The PDK used here is ASAP7 with modified .lib files: the timing, capacitance and power values were changed, while the .lef, .gds and wire RC files are unchanged. All results below are for the modified .lib, and differ from what the original PDK gives.

File: config.mk
export PLATFORM = asap7
export DESIGN_NAME = vram_cmd_engine
export DESIGN_NICKNAME = d
export VERILOG_FILES = /design/src/rtl/vram_cmd_engine.sv
export SDC_FILE = /design/constraint.sdc
export NUM_CORES = 1
export LEC_CHECK = 0
export ABC_AREA = 1
export BC_NLDM_LIB_FILES = /design/modified/asap7sc7p5t_AO_RVT_FF_nldm_211120.lib /design/modified/asap7sc7p5t_INVBUF_RVT_FF_nldm_220122.lib /design/modified/asap7sc7p5t_OA_RVT_FF_nldm_211120.lib /design/modified/asap7sc7p5t_SIMPLE_RVT_FF_nldm_211120.lib /design/modified/asap7sc7p5t_SEQ_RVT_FF_nldm_220123.lib
export BUFFER_PORTS_ARGS = -buffer_cell BUFx3_ASAP7_75t_R
export CAP_MARGIN = 40
export CORE_ASPECT_RATIO = 0.75
export CORE_MARGIN = 1
export CORE_UTILIZATION = 42
export CORNER = BC
export DETAILED_ROUTE_END_ITERATION = 6
export PLACE_DENSITY_LB_ADDON = 0.25
export SETUP_SLACK_MARGIN = 30.0
export SYNTH_ARGS = -nofsm -noshare
export SYNTH_HDL_FRONTEND = slang
export SYNTH_SLANG_ARGS = --single-unit
File: constraint.sdc
# times in ps, capacitances in fF
create_clock -name clk -period 340 [get_ports clk]
set_clock_uncertainty 10 [all_clocks]
set_input_delay 34 -clock clk [delete_from_list [all_inputs] [get_ports clk]]
set_output_delay 34 -clock clk [all_outputs]
set_load 5 [all_outputs]
File: src/rtl/vram_cmd_engine.sv
// vram_cmd_engine: decodes captured EBI bus writes into colour RAM writes.
// A word is one of three things: a direct write, a pointer-based stream write
// with auto-increment, or a command that starts a hardware block fill.
// Define VRAM_FILL_EN to compile in the block-fill engine (LEN/CNT/COLOUR, FILL state).
// Without it, set-LEN and start-fill words are accepted and have no effect.
// In that build busy is constant 0, so overflow can never be set.
module vram_cmd_engine #(
    parameter int ADDR_W = 10,
    parameter int DATA_W = 12
) (
    input  logic              clk,
    input  logic              reset,
    input  logic [15:0]       bus_addr,
    input  logic [15:0]       bus_data,
    input  logic              bus_valid,
    output logic              wr_en,
    output logic [ADDR_W-1:0] wr_addr,
    output logic [DATA_W-1:0] wr_data,
    output logic              busy,
    output logic              overflow
);

    localparam logic [1:0] REG_PTR    = 2'd0;
    localparam logic [1:0] REG_STREAM = 2'd1;
`ifdef VRAM_FILL_EN
    localparam logic [1:0] REG_LEN    = 2'd2;
    localparam logic [1:0] REG_FILL   = 2'd3;
    localparam logic [ADDR_W:0] LEN_MAX  = {1'b1, {ADDR_W{1'b0}}};
    localparam logic [ADDR_W:0] CNT_LAST = {{ADDR_W{1'b0}}, 1'b1};

    typedef enum logic {IDLE, FILL} state_t;
    state_t state_reg, state_next;

    logic [ADDR_W:0]   len_reg, len_next;
    logic [ADDR_W:0]   cnt_reg, cnt_next;
    logic [DATA_W-1:0] colour_reg, colour_next;
    logic [ADDR_W:0]   len_sat;
`endif

    logic [ADDR_W-1:0] ptr_reg, ptr_next;
    logic              wr_en_reg, wr_en_next;
    logic [ADDR_W-1:0] wr_addr_reg, wr_addr_next;
    logic [DATA_W-1:0] wr_data_reg, wr_data_next;
    logic              busy_reg, busy_next;
    logic              overflow_reg, overflow_next;

    logic accept;
    logic is_direct;
    logic is_reg;
    logic unused_bits;

    // Many bus bits are don't-care for a given decode; fold them away.
    assign unused_bits = ^{bus_addr, bus_data};

    // busy_reg is exactly the "fill write in this cycle" flag, so it gates acceptance.
    assign accept    = bus_valid & ~busy_reg;
    assign is_direct = accept & (bus_addr[15:14] == 2'b00);
    assign is_reg    = accept & (bus_addr[15:14] == 2'b01);

`ifdef VRAM_FILL_EN
    // Lengths above a full RAM sweep are clamped to exactly one sweep.
    assign len_sat = (bus_data[ADDR_W:0] > LEN_MAX) ? LEN_MAX : bus_data[ADDR_W:0];
`endif

    // Next-state decode: bus word handling, fill sequencing and registered outputs.
    always_comb begin
        ptr_next      = ptr_reg;
        wr_en_next    = 1'b0;
        wr_addr_next  = wr_addr_reg;
        wr_data_next  = wr_data_reg;
        busy_next     = 1'b0;
        overflow_next = overflow_reg | (bus_valid & busy_reg);
`ifdef VRAM_FILL_EN
        state_next    = state_reg;
        len_next      = len_reg;
        cnt_next      = cnt_reg;
        colour_next   = colour_reg;
`endif
        if (is_direct) begin
            wr_en_next   = 1'b1;
            wr_addr_next = bus_addr[ADDR_W-1:0];
            wr_data_next = bus_data[DATA_W-1:0];
        end else if (is_reg) begin
            case (bus_addr[1:0])
                REG_PTR: begin
                    ptr_next      = bus_data[ADDR_W-1:0];
                    overflow_next = 1'b0;
                end
                REG_STREAM: begin
                    wr_en_next   = 1'b1;
                    wr_addr_next = ptr_reg;
                    wr_data_next = bus_data[DATA_W-1:0];
                    ptr_next     = ptr_reg + 1'b1;
                end
`ifdef VRAM_FILL_EN
                REG_LEN: begin
                    len_next = len_sat;
                end
                REG_FILL: begin
                    // The first fill word is issued on the start edge itself so the
                    // write burst lines up with direct-write latency.
                    if (len_reg != '0) begin
                        colour_next  = bus_data[DATA_W-1:0];
                        wr_en_next   = 1'b1;
                        wr_addr_next = ptr_reg;
                        wr_data_next = bus_data[DATA_W-1:0];
                        ptr_next     = ptr_reg + 1'b1;
                        busy_next    = 1'b1;
                        cnt_next     = len_reg - 1'b1;
                        if (len_reg != CNT_LAST) begin
                            state_next = FILL;
                        end
                    end
                end
`endif
                default: ;
            endcase
        end
`ifdef VRAM_FILL_EN
        // Remaining fill words; no bus word is accepted while these are emitted.
        if (state_reg == FILL) begin
            wr_en_next   = 1'b1;
            wr_addr_next = ptr_reg;
            wr_data_next = colour_reg;
            ptr_next     = ptr_reg + 1'b1;
            busy_next    = 1'b1;
            cnt_next     = cnt_reg - 1'b1;
            if (cnt_reg == CNT_LAST) begin
                state_next = IDLE;
            end
        end
`endif
    end

    // State and output registers; reset aborts any fill immediately.
    always_ff @(posedge clk or posedge reset) begin
        if (reset) begin
            ptr_reg      <= '0;
            wr_en_reg    <= 1'b0;
            wr_addr_reg  <= '0;
            wr_data_reg  <= '0;
            busy_reg     <= 1'b0;
            overflow_reg <= 1'b0;
`ifdef VRAM_FILL_EN
            state_reg    <= IDLE;
            len_reg      <= '0;
            cnt_reg      <= '0;
            colour_reg   <= '0;
`endif
        end else begin
            ptr_reg      <= ptr_next;
            wr_en_reg    <= wr_en_next;
            wr_addr_reg  <= wr_addr_next;
            wr_data_reg  <= wr_data_next;
            busy_reg     <= busy_next;
            overflow_reg <= overflow_next;
`ifdef VRAM_FILL_EN
            state_reg    <= state_next;
            len_reg      <= len_next;
            cnt_reg      <= cnt_next;
            colour_reg   <= colour_next;
`endif
        end
    end

    assign wr_en    = wr_en_reg;
    assign wr_addr  = wr_addr_reg;
    assign wr_data  = wr_data_reg;
    assign busy     = busy_reg;
    assign overflow = overflow_reg;

endmodule

File: asap7_excerpts/config.mk
# Some lines of asap7/config.mk
# The design's config.mk overrides what is set with ?=.
export DONT_USE_CELLS          = *x1p*_ASAP7* *xp*_ASAP7*
export DONT_USE_CELLS          += SDF* ICG*
export PLACE_DENSITY ?= 0.60
export MIN_ROUTING_LAYER       ?= M2
export MIN_CLK_ROUTING_LAYER   ?= M4
export MAX_ROUTING_LAYER       ?= M7
File: asap7_excerpts/tech.lef
# Some lines of asap7/lef/asap7_tech_1x_201209.lef
LAYER M1
  TYPE ROUTING ;
  DIRECTION VERTICAL ;
  PITCH 0.036 ;
  WIDTH 0.018 ;
END M1
LAYER M2
  TYPE ROUTING ;
  DIRECTION HORIZONTAL ;
  WIDTH 0.018 ;
  PITCH 0.045 0.036 ;
END M2
LAYER M3
  TYPE ROUTING ;
  DIRECTION VERTICAL ;
  PITCH 0.036 ;
  WIDTH 0.018 ;
END M3
LAYER M4
  TYPE ROUTING ;
  DIRECTION HORIZONTAL ;
  PITCH 0.048 ;
  WIDTH 0.024 ;
END M4
LAYER M5
  TYPE ROUTING ;
  DIRECTION VERTICAL ;
  PITCH 0.048 ;
  WIDTH 0.024 ;
END M5
LAYER M6
  TYPE ROUTING ;
  DIRECTION HORIZONTAL ;
  PITCH 0.064 ;
  WIDTH 0.032 ;
END M6
LAYER M7
  TYPE ROUTING ;
  DIRECTION VERTICAL ;
  PITCH 0.064 ;
  WIDTH 0.032 ;
  TYPE ROUTING ;
  DIRECTION VERTICAL ;
END M7
# Some lines of asap7/lef/asap7sc7p5t_28_R_1x_220121a.lef
SITE asap7sc7p5t
  CLASS CORE ;
  SIZE 0.054 BY 0.270 ;
END asap7sc7p5t
File: asap7_excerpts/setRC.tcl
# Some lines of asap7/setRC.tcl
# Resistance in kohm and capacitance in fF, per um of wire. Final timing uses extracted values instead.
set_layer_rc -layer M2 -resistance 4.62311E-02 -capacitance 1.84542E-01
set_layer_rc -layer M3 -resistance 3.63251E-02 -capacitance 1.53955E-01
set_layer_rc -layer M4 -resistance 2.03083E-02 -capacitance 1.89434E-01
set_layer_rc -layer M5 -resistance 1.93005E-02 -capacitance 1.71593E-01
set_layer_rc -layer M6 -resistance 1.18619E-02 -capacitance 1.76146E-01
set_layer_rc -layer M7 -resistance 1.25311E-02 -capacitance 1.47030E-01
set_wire_rc -signal -resistance 3.23151E-02 -capacitance 1.73323E-01
set_wire_rc -clock -resistance 5.13971E-02 -capacitance 1.44549E-01
File: asap7_excerpts/modified/cells.lib
/* Modified .lib (not the original ASAP7 values) */
/* An excerpt, not the whole library; the values are the modified ones that the flow read. It holds,
   for a selection of cell families, the type with the most total area after synthesis of run 1.
   Some cells of the worst setup path after layout of run 1 are included. Delay tables are given for
   some arcs of that path, cut to the rows and columns near its slews and loads. Where several
   tables fit an arc's edges, the slowest sets its delay; tables that set no delay on this path are
   left out. The other tables are samples, cut to their first index points. Units and nominal
   conditions, the same in each file, are given once. Everything else is left out. */
/* /design/modified/asap7sc7p5t_AO_RVT_FF_nldm_211120.lib (modified) */
library (asap7sc7p5t_AO_RVT_FF_nldm_211120) {
  delay_model : table_lookup;
  capacitive_load_unit (1,ff);
  leakage_power_unit : "1pW";
  time_unit : "1ps";
  voltage_unit : "1V";
  input_threshold_pct_fall : 50;
  input_threshold_pct_rise : 50;
  nom_voltage : 0.77;
  output_threshold_pct_fall : 50;
  output_threshold_pct_rise : 50;
  slew_lower_threshold_pct_fall : 10;
  slew_lower_threshold_pct_rise : 10;
  slew_upper_threshold_pct_fall : 90;
  slew_upper_threshold_pct_rise : 90;
  lu_table_template (delay_template_7x7_x1) {
    variable_1 : input_net_transition;
    variable_2 : total_output_net_capacitance;
  }
  power_lut_template (power_template_7x7_x1) {
    variable_1 : input_transition_time;
    variable_2 : total_output_net_capacitance;
  }
  cell (AOI21x1_ASAP7_75t_R) {
    area : 0.11664;
    pin (Y) {
      direction : output;
      function : "(!A1 * !B) + (!A2 * !B)";
      max_capacitance : 23.04;
      timing () {
        related_pin : "A2";
        timing_sense : negative_unate;
        timing_type : combinational;
        cell_rise (delay_template_7x7_x1) {
          index_1 ("10, 20, 40");
          index_2 ("0.72, 1.44");
          values ( \
            "6.05507, 7.35733", \
            "7.3033, 8.80792", \
            "9.09896, 10.9217" \
          );
        }
      }
    }
    pin (A1) {
      direction : input;
      capacitance : 0.954638;
      rise_capacitance : 0.941926;
      fall_capacitance : 0.954638;
    }
    pin (A2) {
      direction : input;
      capacitance : 0.839123;
      rise_capacitance : 0.838407;
      fall_capacitance : 0.839123;
    }
    pin (B) {
      direction : input;
      capacitance : 0.956047;
      rise_capacitance : 0.956047;
      fall_capacitance : 0.95413;
    }
  }
  cell (AOI22x1_ASAP7_75t_R) {
    area : 0.1458;
    leakage_power () {
      value : 125.157;
    }
    pin (Y) {
      direction : output;
      function : "(!A1 * !B1) + (!A1 * !B2) + (!A2 * !B1) + (!A2 * !B2)";
      max_capacitance : 46.08;
      internal_power () {
        related_pin : "B2";
        when : "(!A1 * !A2 * B1)";
        rise_power (power_template_7x7_x1) {
          index_1 ("5, 10");
          index_2 ("0.72, 1.44");
          values ( \
            "0.862445, 0.873401", \
            "0.845142, 0.856411" \
          );
        }
      }
    }
    pin (A1) {
      direction : input;
      capacitance : 0.923161;
      rise_capacitance : 0.923161;
      fall_capacitance : 0.910078;
    }
    pin (A2) {
      direction : input;
      capacitance : 1.02792;
      rise_capacitance : 1.02792;
      fall_capacitance : 1.02759;
    }
    pin (B1) {
      direction : input;
      capacitance : 0.849456;
      rise_capacitance : 0.848894;
      fall_capacitance : 0.849456;
    }
    pin (B2) {
      direction : input;
      capacitance : 0.961391;
      rise_capacitance : 0.950142;
      fall_capacitance : 0.961391;
    }
  }
}
/* /design/modified/asap7sc7p5t_INVBUF_RVT_FF_nldm_220122.lib (modified) */
library (asap7sc7p5t_INVBUF_RVT_FF_nldm_211120) {
  lu_table_template (delay_template_7x7_x1) {
    variable_1 : input_net_transition;
    variable_2 : total_output_net_capacitance;
  }
  power_lut_template (power_template_7x7_x1) {
    variable_1 : input_transition_time;
    variable_2 : total_output_net_capacitance;
  }
  cell (BUFx2_ASAP7_75t_R) {
    area : 0.0729;
    leakage_power () {
      value : 167.869;
    }
    pin (Y) {
      direction : output;
      function : "A";
      max_capacitance : 92.16;
      timing () {
        related_pin : "A";
        timing_sense : positive_unate;
        timing_type : combinational;
        cell_rise (delay_template_7x7_x1) {
          index_1 ("5, 10");
          index_2 ("1.44, 2.88, 5.76");
          values ( \
            "11.1647, 13.1768, 16.7448", \
            "12.5062, 14.5133, 18.0834" \
          );
        }
      }
    }
    pin (A) {
      direction : input;
      capacitance : 0.473174;
      rise_capacitance : 0.473174;
      fall_capacitance : 0.472899;
    }
  }
  cell (INVx1_ASAP7_75t_R) {
    area : 0.04374;
    leakage_power () {
      value : 52.8382;
    }
    pin (Y) {
      direction : output;
      function : "!A";
      max_capacitance : 46.08;
      timing () {
        related_pin : "A";
        timing_sense : negative_unate;
        timing_type : combinational;
        cell_fall (delay_template_7x7_x1) {
          index_1 ("10, 20, 40");
          index_2 ("1.44, 2.88, 5.76, 11.52");
          values ( \
            "7.38114, 10.5738, 16.7164, 29.0678", \
            "9.44899, 13.3538, 19.7618, 32.0249", \
            "12.1055, 17.3857, 25.3424, 38.0434" \
          );
        }
      }
      internal_power () {
        related_pin : "A";
        rise_power (power_template_7x7_x1) {
          index_1 ("5, 10, 20");
          index_2 ("0.72, 1.44");
          values ( \
            "0.187337, 0.19294", \
            "0.180373, 0.183745", \
            "0.182806, 0.184123" \
          );
        }
      }
    }
    pin (A) {
      direction : input;
      capacitance : 0.670042;
      rise_capacitance : 0.670004;
      fall_capacitance : 0.670042;
    }
  }
}
/* /design/modified/asap7sc7p5t_OA_RVT_FF_nldm_211120.lib (modified) */
library (asap7sc7p5t_OA_RVT_FF_nldm_211120) {
  lu_table_template (delay_template_7x7_x1) {
    variable_1 : input_net_transition;
    variable_2 : total_output_net_capacitance;
  }
  cell (OA21x2_ASAP7_75t_R) {
    area : 0.10206;
    leakage_power () {
      value : 123.129;
    }
    pin (Y) {
      direction : output;
      function : "(A1 * B) + (A2 * B)";
      max_capacitance : 92.16;
    }
    pin (A1) {
      direction : input;
      capacitance : 0.51942;
      rise_capacitance : 0.512501;
      fall_capacitance : 0.51942;
    }
    pin (A2) {
      direction : input;
      capacitance : 0.544732;
      rise_capacitance : 0.544732;
      fall_capacitance : 0.544674;
    }
    pin (B) {
      direction : input;
      capacitance : 0.53451;
      rise_capacitance : 0.53451;
      fall_capacitance : 0.528572;
    }
  }
  cell (OAI22x1_ASAP7_75t_R) {
    area : 0.1458;
    pin (Y) {
      direction : output;
      function : "(!A1 * !A2) + (!B1 * !B2)";
      max_capacitance : 46.08;
      timing () {
        related_pin : "A1";
        timing_sense : negative_unate;
        timing_type : combinational;
        when : "(!A2 * B1 * !B2)";
        cell_fall (delay_template_7x7_x1) {
          index_1 ("10, 20, 40, 80");
          index_2 ("0.72, 1.44");
          values ( \
            "7.11753, 8.33506", \
            "8.97788, 10.5025", \
            "11.3854, 13.3399", \
            "14.3556, 16.9258" \
          );
        }
      }
    }
    pin (A1) {
      direction : input;
      capacitance : 1.00602;
      rise_capacitance : 0.992284;
      fall_capacitance : 1.00602;
    }
    pin (A2) {
      direction : input;
      capacitance : 1.12156;
      rise_capacitance : 1.12156;
      fall_capacitance : 1.12075;
    }
    pin (B1) {
      direction : input;
      capacitance : 0.927688;
      rise_capacitance : 0.926528;
      fall_capacitance : 0.927688;
    }
    pin (B2) {
      direction : input;
      capacitance : 1.04938;
      rise_capacitance : 1.04938;
      fall_capacitance : 1.03556;
    }
  }
}
/* /design/modified/asap7sc7p5t_SIMPLE_RVT_FF_nldm_211120.lib (modified) */
library (asap7sc7p5t_SIMPLE_RVT_FF_nldm_250407) {
  lu_table_template (delay_template_7x7) {
    variable_1 : input_net_transition;
    variable_2 : total_output_net_capacitance;
  }
  cell (AND3x1_ASAP7_75t_R) {
    area : 0.08748;
    cell_leakage_power : 125.096;
    leakage_power () {
      value : 125.096;
    }
    pin (Y) {
      direction : output;
      function : "(A * B * C)";
      max_capacitance : 46.08;
      timing () {
        related_pin : "A";
        timing_sense : positive_unate;
        timing_type : combinational;
        cell_rise (delay_template_7x7) {
          index_1 ("5, 10");
          index_2 ("0.72, 1.44, 2.88");
          values ( \
            "15.2327, 17.7084, 21.9358", \
            "16.4471, 18.909, 23.1298" \
          );
        }
      }
    }
    pin (A) {
      direction : input;
      capacitance : 0.555324;
      rise_capacitance : 0.554559;
      fall_capacitance : 0.555324;
    }
    pin (B) {
      direction : input;
      capacitance : 0.52058;
      rise_capacitance : 0.52058;
      fall_capacitance : 0.511085;
    }
    pin (C) {
      direction : input;
      capacitance : 0.548604;
      rise_capacitance : 0.548604;
      fall_capacitance : 0.538456;
    }
  }
  cell (NAND2x1_ASAP7_75t_R) {
    area : 0.08748;
    cell_leakage_power : 73.753;
    leakage_power () {
      value : 73.753;
    }
    pin (Y) {
      direction : output;
      function : "(!A) + (!B)";
      max_capacitance : 46.08;
    }
    pin (A) {
      direction : input;
      capacitance : 1.0574;
      rise_capacitance : 1.0574;
      fall_capacitance : 1.0244;
    }
    pin (B) {
      direction : input;
      capacitance : 1.05894;
      rise_capacitance : 1.05736;
      fall_capacitance : 1.05894;
    }
  }
  cell (NAND3x1_ASAP7_75t_R) {
    area : 0.16038;
    pin (Y) {
      direction : output;
      function : "(!A) + (!B) + (!C)";
      max_capacitance : 46.08;
      timing () {
        related_pin : "A";
        timing_sense : negative_unate;
        timing_type : combinational;
        cell_rise (delay_template_7x7) {
          index_1 ("20, 40");
          index_2 ("1.44, 2.88");
          values ( \
            "12.6189, 16.5705", \
            "16.6006, 21.7307" \
          );
        }
      }
    }
    pin (A) {
      direction : input;
      capacitance : 1.39227;
      rise_capacitance : 1.38794;
      fall_capacitance : 1.39227;
    }
    pin (B) {
      direction : input;
      capacitance : 1.35432;
      rise_capacitance : 1.35432;
      fall_capacitance : 1.31034;
    }
    pin (C) {
      direction : input;
      capacitance : 1.30674;
      rise_capacitance : 1.30674;
      fall_capacitance : 1.25804;
    }
  }
  cell (NOR2x1_ASAP7_75t_R) {
    area : 0.08748;
    cell_leakage_power : 59.176;
    leakage_power () {
      value : 59.176;
    }
    pin (Y) {
      direction : output;
      function : "(!A * !B)";
      max_capacitance : 46.08;
      timing () {
        related_pin : "A";
        timing_sense : negative_unate;
        timing_type : combinational;
        cell_fall (delay_template_7x7) {
          index_1 ("20, 40");
          index_2 ("1.44, 2.88, 5.76");
          values ( \
            "12.6612, 16.3774, 22.9963", \
            "16.3617, 21.1912, 29.0685" \
          );
        }
      }
    }
    pin (A) {
      direction : input;
      capacitance : 1.05676;
      rise_capacitance : 1.02117;
      fall_capacitance : 1.05676;
    }
    pin (B) {
      direction : input;
      capacitance : 1.07106;
      rise_capacitance : 1.07106;
      fall_capacitance : 1.06916;
    }
  }
  cell (TIEHIx1_ASAP7_75t_R) {
    area : 0.04374;
    cell_leakage_power : 0.864846;
    leakage_power () {
      value : 0.864846;
    }
    pin (H) {
      direction : output;
      function : "1";
    }
  }
}
/* /design/modified/asap7sc7p5t_SEQ_RVT_FF_nldm_220123.lib (modified) */
library (asap7sc7p5t_SEQ_RVT_FF_nldm_220123) {
  lu_table_template (delay_template_7x7) {
    variable_1 : input_net_transition;
    variable_2 : total_output_net_capacitance;
  }
  power_lut_template (passive_power_template_7x1) {
    variable_1 : input_transition_time;
  }
  cell (DFFASRHQNx1_ASAP7_75t_R) {
    area : 0.37908;
    leakage_power () {
      value : 369.902;
    }
    pin (QN) {
      direction : output;
      function : "IQN";
      max_capacitance : 46.08;
      timing () {
        related_pin : "CLK";
        timing_sense : non_unate;
        timing_type : rising_edge;
        cell_rise (delay_template_7x7) {
          index_1 ("20, 40, 80");
          index_2 ("2.88, 5.76");
          values ( \
            "55.0898, 65.6399", \
            "59.3716, 69.921", \
            "64.9813, 75.5242" \
          );
        }
      }
    }
    pin (CLK) {
      direction : input;
      capacitance : 0.588688;
      rise_capacitance : 0.588688;
      fall_capacitance : 0.588461;
      internal_power () {
        when : "(!D * !RESETN * !SETN * !QN)";
        rise_power (passive_power_template_7x1) {
          index_1 ("5, 10");
          values ( \
            "0.364605, 0.359329" \
          );
        }
      }
    }
    pin (D) {
      direction : input;
      capacitance : 0.729412;
      rise_capacitance : 0.729412;
      fall_capacitance : 0.725998;
    }
    pin (RESETN) {
      direction : input;
      capacitance : 0.939404;
      rise_capacitance : 0.939404;
      fall_capacitance : 0.936355;
    }
    pin (SETN) {
      direction : input;
      capacitance : 1.36242;
      rise_capacitance : 1.35967;
      fall_capacitance : 1.36242;
    }
    ff (IQN,IQNN) {
      clear : "!SETN";
      clocked_on : "CLK";
      next_state : "!D";
      preset : "!RESETN";
    }
  }
}
The following results are with the modified .lib, not the original.
Yosys cells after proc, flatten, opt, wreduce, memory -nomap -nowiden
Index checks and enable logic that the tools add are counted. W data, S select, Z words.

Bitwise logic cells: 3. Eq/ne operators: 2. Reductions and logical operators: 8. Multiplexer cells: 13. Add/subtract/negate cells: 1.

Operator list (number): $mux W12 (3); $mux W10 (3); $pmux W10 S2 (1); $add A10 B1 Y10 const B (1); $mux W1 (6); $reduce_and A3 Y1 (2); $reduce_bool A2 Y1 (3); $eq A2 B1 Y1 const B (2); $logic_not A2 Y1 (2); $and A1 B1 Y1 (2); $reduce_and A2 Y1 (1); $not A1 Y1 (1).

Output and inout port bits: 25. Input port bits: 35. Register bits: 34. Logic and storage cells: 32.

Longest topological paths before layout
Gate-level depths: netlist of run 1.

Depth in word-level cells: 4. Depth in mapped cells: 8. Depth with buffers taken out: 7.

Worst setup path before layout of run 1
No wires, ideal clock.

Path type: reg2reg. Start: register ptr_reg[0]. End: register ptr_reg[6]. Stages on the path, launching flop included: 7. Clock period less this slack: 161.9 ps. Setup time: 16.0 ps. Path slack: 178.1 ps. Buffers on the path: 0. Data arrival time: 135.8 ps. Required time: 314.0 ps. Path through: DFFASRHQNx1 > NOR2x1 > NAND2x1 > INVx1 > NAND3x1 > OAI22x1 > AOI21x1.

Cells in the longest elaborated chain, start to end: 2.

RTL lines: start: declaration (RTL line 40) `logic [ADDR_W-1:0] ptr_reg, ptr_next;`; start signal: assignment (RTL line 151) `ptr_reg <= ptr_next;`; $add A10 B1 Y10 (RTL line 93) `ptr_next = ptr_reg + 1'b1;`; $pmux W10 S2 (RTL line 84) `case (bus_addr[1:0])`.

Every way passes these cells. A chain may end at the register's enable or synchronous reset.

Worst setup path after layout of run 1
Same ends and word-level chain as after synthesis.

The excerpt's cells in the synthesized netlist of run 1
Cells by type: DFFASRHQNx1 (number 33, area of all instances 12.510 sq um); AOI22x1 (number 14, area of all instances 2.041 sq um); INVx1 (number 41, area of all instances 1.793 sq um); OA21x2 (number 14, area of all instances 1.429 sq um); AOI21x1 (number 10, area of all instances 1.166 sq um); NOR2x1 (number 13, area of all instances 1.137 sq um); NAND2x1 (number 12, area of all instances 1.050 sq um); AND3x1 (number 8, area of all instances 0.700 sq um); BUFx2 (number 6, area of all instances 0.437 sq um); NAND3x1 (number 1, area of all instances 0.160 sq um); OAI22x1 (number 1, area of all instances 0.146 sq um); TIEHIx1 (number 1, area of all instances 0.044 sq um); other types (12) (number 41, area of all instances 4.228 sq um); all cells (number 195, area of all instances 26.842 sq um).

Slew, load and delay along the final worst setup path of run 1
With extracted wires. A load is pins plus wire; the timer also models wire resistance, so a delay can differ from the table's value at that load.

Path type: reg2reg. Launch clock arrival: 32.3 ps.

Arc by arc: DFFASRHQNx1 (pins CLK->QN, edge in and out rise->rise, input wire delay 0.0 ps, slew at the input 22.0 ps, fanout 4, load 3.94 fF, cell delay 59.3 ps, arrival at the output 91.6 ps); NOR2x1 (pins A->Y, edge in and out rise->fall, input wire delay 0.2 ps, slew at the input 37.5 ps, fanout 4, load 3.26 fF, cell delay 21.5 ps, arrival at the output 113.3 ps); NAND2x1 (pins A->Y, edge in and out fall->rise, input wire delay 0.2 ps, slew at the input 25.8 ps, fanout 6, load 5.86 fF, cell delay 25.7 ps, arrival at the output 139.2 ps); INVx1 (pins A->Y, edge in and out rise->fall, input wire delay 0.9 ps, slew at the input 39.3 ps, fanout 4, load 3.18 fF, cell delay 18.0 ps, arrival at the output 158.1 ps); NAND3x1 (pins A->Y, edge in and out fall->rise, input wire delay 0.2 ps, slew at the input 23.1 ps, fanout 2, load 1.70 fF, cell delay 14.0 ps, arrival at the output 172.3 ps); OAI22x1 (pins A1->Y, edge in and out rise->fall, input wire delay 0.1 ps, slew at the input 21.7 ps, fanout 1, load 0.95 fF, cell delay 9.7 ps, arrival at the output 182.1 ps); AOI21x1 (pins A2->Y, edge in and out fall->rise, input wire delay 0.1 ps, slew at the input 11.3 ps, fanout 1, load 0.93 fF, cell delay 6.6 ps, arrival at the output 188.8 ps).

Data arrival time: 188.9 ps. Required time: 349.0 ps. Path slack: 160.1 ps.

The following results are with the modified .lib, not the original.
==> flow_summary.json, run 1 <==
{
  "p_leak_nw": 27.2,
  "hp-class": "input port to flip-flop",
  "setup_slack_ps": 160,
  "cp-end-kind": "flip-flop",
  "largest_reg_flops": 12,
  "globalRouteTotalUtil": 0.0676,
  "synth_comb_area_leader": "compound AO/OA/AOI/OAI gates",
  "wl_per_cell_um": 1.56,
  "dpl.hpwl_um": 404,
  "synth-compound-area-share": 0.279,
  "drc": 0,
  "fin_crit_sh": 0.529,
  "rows": 25,
  "total_power_w": 0.000556,
  "grt_pass1_vias": 1896,
  "cts_sinks": 33,
  "fin_nets": 321,
  "yosys_warnings": 1,
  "post_drt_via_cell_ratio": 5.95,
  "multi_input_area_um2": 11.3,
  "cts_tree": "built",
  "synth_fa_ha_area_frac": 0,
  "io_pins": 60,
  "antenna_left": 0,
  "htreeDepth": 2,
  "p_per_area_nw_per_um2": 15800,
  "p_sw_w": 0.000177,
  "gp_congestion": 0.541,
  "grt_overflow": 0,
  "fmax_mhz": 5560,
  "reg2regPathDepth": 6,
  "synthSimpleGateAreaFrac": 0.142,
  "fin_crit_ps": 180,
  "drive_gt1_frac": 0.321,
  "synth_area_leaders": "DFFASRHQNx1 47%, AOI22x1 7.6%, INVx1 6.7%",
  "pwr-share-clk": 0.258,
  "grt_max_degree": 29,
  "synth.distinct_cells": 24,
  "setup-tns-final_ps": 0,
  "synth_xor_area_frac": 0,
  "rsz0062_at_grt": "no",
  "routed_wl_um": 525,
  "cts_inserted_buffers": 5,
  "cts_buffer_depth": 2,
  "comb_power_share": 0.373,
  "finish.utilization": 0.566,
  "tightestPinTransition_ps": 120,
  "clk_transition_reported_paths_ps": 23,
  "area_delta_synth_final_pct": 30.7,
  "synth_top_area_cell": "DFFASRHQNx1",
  "vias": 2006,
  "internal_power_w": 0.000379,
  "worstPathRequired_ps": 349,
  "slew_violations": 0,
  "peakVddDrop_v": 0.00306,
  "clk_latency_ps": 34,
  "dr.pass1.iters": 3,
  "seq_area_frac_synth": 0.466,
  "core_area_um2": 62.0,
  "die_height_um": 8.92,
  "slew_headroom": 0.623,
  "max-cap-violations": 0,
  "hold_path_depth": 3,
  "die_w_um": 11.2,
  "crit_type": "flip-flop to flip-flop",
  "synth_seq_cells": 33,
  "worstPathArrival_ps": 189,
  "seq_power_share": 0.369,
  "critPathLaunchType": "flip-flop",
  "outcome": "complete, no violations",
  "postSynthAreaPerCell_um2": 0.138,
  "seq_area_um2": 12.5,
  "start_util": 0.433,
  "synth_top_area_frac": 0.466,
  "synth_area_um2": 26.8,
  "fillerInstances": 363,
  "grt_pass1_wl_um": 852,
  "drt_iter0_drc": 38,
  "diodes": 0,
  "setup_viol": 0,
  "dp_slack_ps": 136,
  "hold_violations": 0,
  "cp_max_fo": 6,
  "p_sw_frac": 0.319,
  "syn_inst": 195,
  "cts-root-buf": "BUFx2",
  "die_area_um2": 100,
  "io_buffers": 49
}
worst max-delay path: stages (launching register included):
cell and delay, ps:
DFFASRHQNx1 59, NOR2x1 22, NAND2x1 26, INVx1 18, NAND3x1 14, OAI22x1 10, AOI21x1 7
path summary, 6_finish.rpt:
check	startpoint	endpoint	slack, ps
worst max-delay path	ptr_reg[0]	ptr_reg[6]	160
worst min-delay path	bus_data[10]	wr_data[10]	0.8
worst max register to register	ptr_reg[0]	ptr_reg[6]	160
worst min register to register	wr_addr[6]	wr_addr[6]	29
max in group asynchronous	reset	wr_addr[6]	252
min in group asynchronous	reset	wr_data[4]	9
through the flow:
step,hold slack [ps],instances,instance area (um^2)
finish,0.789,337,35.1
global route,0.290,337,35.1
CTS,1.27,337,35.1
detailed placement,28.6,318,33.4
global placement,28.5,317,33.1
floorplan,20.7,228,28.3
power groups by stage:
stage	logic [W]	clock network [W]	registers, W
3_5_place_dp	0.000204	0	0.000210
3_3_place_gp	0.000201	0	0.000210
4_1_cts	0.000208	0.000144	0.000205
5_1_grt	0.000215	0.000149	0.000207
6_report	0.000207	0.000144	0.000205
2_1_floorplan	0.000143	0	0.000207
synthesized netlist by cell type, drive strengths merged:
master      n
INV        44
DFFASRHQN  33
AO21       19
NOR2       15
AOI22      14
OA21       14
NAND2      13
AOI21      10
BUF        10
AND3        8
AO32        4
OAI21       3
AND2        2
AO31        1
NAND3       1
NOR3        1
OAI22       1
TIEHI       1
TIELO       1
per-layer routing:
layer | track usage | wire length [um] | share of wire | vias to the layer above
M4 | 0.0313 | 55 | 0.10 | 36
M2 | 0.150 | 209 | 0.40 | 1082
M1 | - | - | - | 775
M3 | 0.124 | 232 | 0.44 | 113
M5 | 0.0271 | 27 | 0.051 | 0
M6 | 0 | 0 | 0 | 0
M7 | 0 | 0 | 0 | -
kinds of logic (layout without fill, tap and decap cells):
logic type             Yosys count  count (layout)
buffers and inverters           54             113
flip-flops                      33              33
AND/OR/NAND/NOR                 40              40
AO/OA/AOI/OAI                   66              66
other                            2              35
layout make-up:
class / count / share of cell area
well taps: 50 / 0.0415
clock buffers: 7 / 0.0237
tie cells: 35 / 0.0436
clock inverters: 1 / 0.00208
repair buffers: 61 / 0.154
multi-input cells: 106 / 0.322
inverters: 44 / 0.0561
flip-flops and latches: 33 / 0.356
layout by cell type, fill, tap and decap left out:
| master | count |
|---|---|
| INVx2 | 3 |
| BUFx12 | 2 |
| NOR2x1 | 13 |
| NAND2x1 | 12 |
| NOR2x2 | 2 |
| BUFx16f | 1 |
| INVx1 | 41 |
| NAND2x2 | 1 |
| OAI22x1 | 1 |
| BUFx2 | 16 |
| NAND3x1 | 1 |
| OAI21x1 | 3 |
| AO21x1 | 19 |
| AOI22x1 | 14 |
| AND3x1 | 8 |
| INVx3 | 1 |
| NOR3x1 | 1 |
| DFFASRHQNx1 | 33 |
| AO31x2 | 1 |
| OA21x2 | 14 |
| AND2x2 | 2 |
| AO32x1 | 4 |
| AOI21x1 | 10 |
| TIEHIx1 | 33 |
| TIELOx1 | 2 |
| BUFx3 | 49 |
what timing repair did:
| action | CTS | global route |
|---|---|---|
| resized for setup | 0 | 0 |
| endpoints found under the setup margin | 0 | 0 |
| hold buffers | 11 | 0 |
| endpoints found under the hold margin | 11 | 0 |
| setup buffers | 0 | 0 |
(Power assumes the default switching activity.)
==> inputs of run 2 (changes only) <==
Clock period 340 ps to 169 ps, I/O delays scaled along.
The following results are with the modified .lib, not the original.
==> flow_summary.json, run 2 (same netlist as run 1, synthesis figures left out) <==
{
  "outcome": "complete, no violations",
  "vias": 2302,
  "seq_area_um2": 12.5,
  "grt_max_degree": 34,
  "clk_transition_reported_paths_ps": 24,
  "start_util": 0.433,
  "layout_common_cells": "71 x BUFx3, 61 x BUFx2, 40 x INVx1",
  "hold_violations": 0,
  "fin_crit_ps": 145,
  "drt_iter0_drc": 40,
  "slowest_delay_ps": 51,
  "rows": 25,
  "worstPathRequired_ps": 179,
  "cp-end-kind": "flip-flop",
  "dp_cells": 330,
  "die_w_um": 11.2,
  "holdWs_ps": 1.05,
  "diodes": 0,
  "antenna_left": 0,
  "grt_pass1_wl_um": 998,
  "cp_max_fo": 4,
  "grt_pass1_vias": 2320,
  "htreeDepth": 2,
  "rsz0062_at_grt": "yes",
  "p_leak_nw": 34.6,
  "fmax_mhz": 6890,
  "die_height_um": 8.92,
  "cp_slowest_cell": "DFFASRHQNx1",
  "path_cells": "NOR2x1 > NAND2x2 > NOR3x1 > OA21x2 > AOI21x1",
  "total_power_w": 0.00114,
  "p_per_area_nw_per_um2": 28600,
  "area_delta_synth_final_pct": 48.9,
  "fin_nets": 388,
  "cts_inserted_buffers": 5,
  "crit_buf_inv": 0,
  "io_pins": 60,
  "grt_overflow": 0,
  "post_drt_via_cell_ratio": 5.70,
  "setup-tns-final_ps": 0,
  "critPathLaunchType": "flip-flop",
  "cts_buffer_depth": 2,
  "slew_headroom": 0.758,
  "routed_wl_um": 604,
  "die_area_um2": 100,
  "final_common_cell": "BUFx3",
  "fillerInstances": 366,
  "setup_viol": 0,
  "drc": 0,
  "wl_per_cell_um": 1.50,
  "max-cap-violations": 0,
  "dr.pass1.iters": 2,
  "multi_input_area_um2": 11.4,
  "critical-path-top-delay-family": "flip-flops",
  "worstPathArrival_ps": 155,
  "globalRouteTotalUtil": 0.0780,
  "clk_latency_ps": 33,
  "dpl.hpwl_um": 415,
  "gp_congestion": 0.537,
  "drive_gt1_frac": 0.455,
  "finish.utilization": 0.645,
  "hp-class": "input port to flip-flop",
  "slew_violations": 0,
  "fin_cells": 404,
  "cts_sinks": 33,
  "cts_tree": "built",
  "largest_reg_flops": 12,
  "core_area_um2": 62.0,
  "io_buffers": 49,
  "cts-root-buf": "BUFx2",
  "peakVddDrop_v": 0.00651,
  "crit_type": "flip-flop to flip-flop",
  "fin_crit_sh": 0.858,
  "tightestPinTransition_ps": 77.5
}
-- run 2: cell count changes in the layout (fill, tap and decap cells not counted) --
| cell | delta |
|---|---|
| BUFx16f | -1 |
| BUFx3 | +22 |
| NAND2x2 | +1 |
| BUFx2 | +45 |
| AND2x2 | -1 |
| INVx2 | +1 |
| INVx3 | +1 |
| BUFx12 | -2 |
| NAND2x1 | -1 |
| BUFx5 | +1 |
| AND2x4 | +1 |
| BUFx6f | +1 |
| INVx1 | -1 |
-- run 2: stage by stage --
stage                     setup slack, ps  area [um^2]
after floorplan                      16.4         28.4
after global placement               19.8         34.3
after detailed placement             19.0         34.3
after CTS                            25.0         39.3
after global routing                 19.6         40.0
final                                23.9         40.0
-- run 2: cell type report --
cell class / instances / area share
clock buffers: 6 / 0.0120
clock inverters: 2 / 0.00365
well taps: 50 / 0.0365
repair buffers: 128 / 0.261
flip-flops and latches: 33 / 0.313
tie cells: 35 / 0.0383
inverters: 44 / 0.0496
multi-input cells: 106 / 0.286
-- run 2: layer usage --
| metal | wire [um] | vias to the layer above | track usage |
|---|---|---|---|
| M7 | 0 | - | 0 |
| M6 | 0 | 0 | 0 |
| M5 | 26 | 0 | 0.0241 |
| M4 | 57 | 35 | 0.0317 |
| M3 | 292 | 112 | 0.159 |
| M2 | 228 | 1246 | 0.165 |
| M1 | - | 909 | - |
-- run 2: worst register-to-register path: stages, from the launching register on --
cell and delay [ps]:
DFFASRHQNx1 51, NOR2x1 17, NAND2x2 16, NOR3x1 16, OA21x2 16, AOI21x1 6
-- run 2: path summary, 6_finish.rpt --
kind | start | end | slack [ps] | cells after the start
min in group asynchronous | reset | wr_data[5] | 8 | 5
min | bus_data[8] | ptr_reg[8] | 1 | 5
max reg2reg | ptr_reg[0] | ptr_reg[7] | 24 | 5
max in group asynchronous | reset | wr_addr[6] | 118 | 5
max | ptr_reg[0] | ptr_reg[7] | 24 | 5
min reg2reg | wr_addr[5] | wr_addr[5] | 29 | 1
-- run 2: timing repair --
action                                  4_1_cts  5_1_grt
setup buffers                                 5        5
endpoints found under the hold margin        65        7
resized for setup                             1        1
endpoints found under the setup margin        6       12
pin swaps                                     7        2
hold buffers                                 54        2
-- run 2: power breakdown --
group,total (W),internal [W],switching [W]
registers,0.000404,0.000371,0.0000336
clock network,0.000206,0.0000906,0.000115
logic,0.000534,0.000303,0.000231
total,0.00114,0.000764,0.000380
==> inputs of run 3 (changes only) <==
Clock period 169 ps to 120 ps, I/O delays scaled along.
The following results are with the modified .lib, not the original.
==> flow_summary.json, run 3 (same netlist as run 1, synthesis figures left out) <==
{
  "crit_buf_inv": 0,
  "cp_slowest_cell": "DFFASRHQNx1",
  "clk_latency_ps": 33,
  "rsz0062_at_grt": "yes",
  "final_common_cell": "BUFx3",
  "fin_nets": 428,
  "outcome": "finished, violations left",
  "m3_length_um": 310,
  "routed_wl_um": 646,
  "io_pins": 60,
  "p_per_area_nw_per_um2": 41800,
  "cts-root-buf": "BUFx2",
  "peakVddDrop_v": 0.0114,
  "gp_congestion": 0.542,
  "post_drt_via_cell_ratio": 5.61,
  "cts_buffer_depth": 2,
  "hp-class": "input port to flip-flop",
  "core_area_um2": 62.0,
  "violations": "setup timing",
  "fmax_mhz": 6770,
  "critical-path-top-delay-family": "simple AND/OR/NAND/NOR gates",
  "globalRouteTotalUtil": 0.0832,
  "grt_overflow": 0,
  "crit_type": "flip-flop to flip-flop",
  "path_cells": "NOR2x1 > NAND2x2 > NOR3x1 > OA21x2 > AOI21x1",
  "cts_sinks": 33,
  "dr.pass1.iters": 4,
  "dp_slack_ps": -22.9,
  "cts_inserted_buffers": 5,
  "hold_violations": 0,
  "cp-end-kind": "flip-flop",
  "setup_slack_ps": -27.8,
  "dpl.hpwl_um": 444,
  "slew_headroom": 0.750,
  "io_buffers": 49,
  "wl_per_cell_um": 1.45,
  "grt_max_degree": 34,
  "cp_max_fo": 6,
  "slowest_delay_ps": 50,
  "drt_iter0_drc": 29,
  "area_delta_synth_final_pct": 65.1,
  "max-cap-violations": 0,
  "slew_violations": 0,
  "vias": 2489,
  "grt_pass1_vias": 2444,
  "die_area_um2": 100,
  "critPathLaunchType": "flip-flop",
  "drive_gt1_frac": 0.523,
  "htreeDepth": 2,
  "start_util": 0.433,
  "clk_transition_reported_paths_ps": 23,
  "antenna_left": 0,
  "finish.utilization": 0.715,
  "tightestPinTransition_ps": 80.0,
  "drc": 0,
  "fin_crit_sh": 1.23,
  "m2Wirelength_um": 235,
  "wl_m4_um": 72,
  "p_leak_nw": 41.2,
  "rows": 25,
  "die_w_um": 11.2,
  "diodes": 0,
  "fin_crit_ps": 148,
  "worstPathRequired_ps": 129,
  "cts_tree": "built",
  "grt_pass1_wl_um": 1060,
  "largest_reg_flops": 12,
  "worstPathArrival_ps": 157,
  "die_height_um": 8.92,
  "setup_viol": 32,
  "layout_common_cells": "97 x BUFx3, 66 x BUFx2, 37 x INVx1"
}
==> run 3: final timing paths <==
| check | slack [ps] | to | cells after the start | start |
|---|---|---|---|---|
| setup / recovery | -28 | ptr_reg[7] | 5 | ptr_reg[1] |
| min in group asynchronous | 1 | wr_data[4] | 5 | reset |
| hold / removal | 1 | ptr_reg[0] | 6 | bus_data[0] |
| max in group asynchronous | 73 | ptr_reg[9] | 5 | reset |
| hold reg to reg | 35 | wr_data[6] | 2 | wr_data[6] |
| setup reg to reg | -28 | ptr_reg[7] | 5 | ptr_reg[1] |
==> run 3: metal layers <==
metal	GRT usage	part of all wire
M2	0.187	0.36
M7	0	0
M3	0.164	0.48
M6	0	0
M4	0.0280	0.11
M5	0.0271	0.043
==> run 3: tightest hold or removal path, delay by kind of cell <==
family | cells | cell delay [ps]
compound gates | 2 | 12
buf+inv | 4 | 35
==> run 3: layout make-up <==
class / instances / area [um^2]
tie cells: 35 / 1.53
clock buffers: 7 / 0.714
flip-flops and latches: 33 / 12.5
multi-input cells: 106 / 11.6
inverters: 44 / 2.16
fillers: 325 / 17.6
well taps: 50 / 1.46
repair inverters: 1 / 0.0583
repair buffers: 167 / 14.2
clock inverters: 1 / 0.0875
==> run 3: where the power goes <==
part	switching (W)	internal [W]
Combinational	0.000357	0.000570
Sequential	0.0000419	0.000522
Clock	0.000158	0.000204
Total	0.000557	0.00130
==> run 3: what timing repair did <==
item | 4_1_cts | 5_1_grt
hold endpoints to repair | 66 | 1
gates resized for setup | 3 | 5
pin swaps | 9 | 5
setup buffers | 20 | 6
endpoints found under the setup margin | 43 | 55
hold buffers | 60 | 1
gates cloned | 0 | 2
==> run 3: metrics by stage <==
step | area (um^2) | setup TNS, ps | cells | hold slack, ps | power (W)
5_1_grt | 44.3 | -464 | 444 | 0.733 | 0.00190
3_3_place_gp | 36.4 | -164 | 347 | 9.26 | 0.00128
3_5_place_dp | 36.4 | -172 | 347 | 9.35 | 0.00128
6_report | 44.3 | -323 | 444 | 0.977 | 0.00185
4_1_cts | 43.5 | -313 | 435 | 0.345 | 0.00182
2_1_floorplan | 28.9 | -242 | 228 | -1.34 | 0.00100
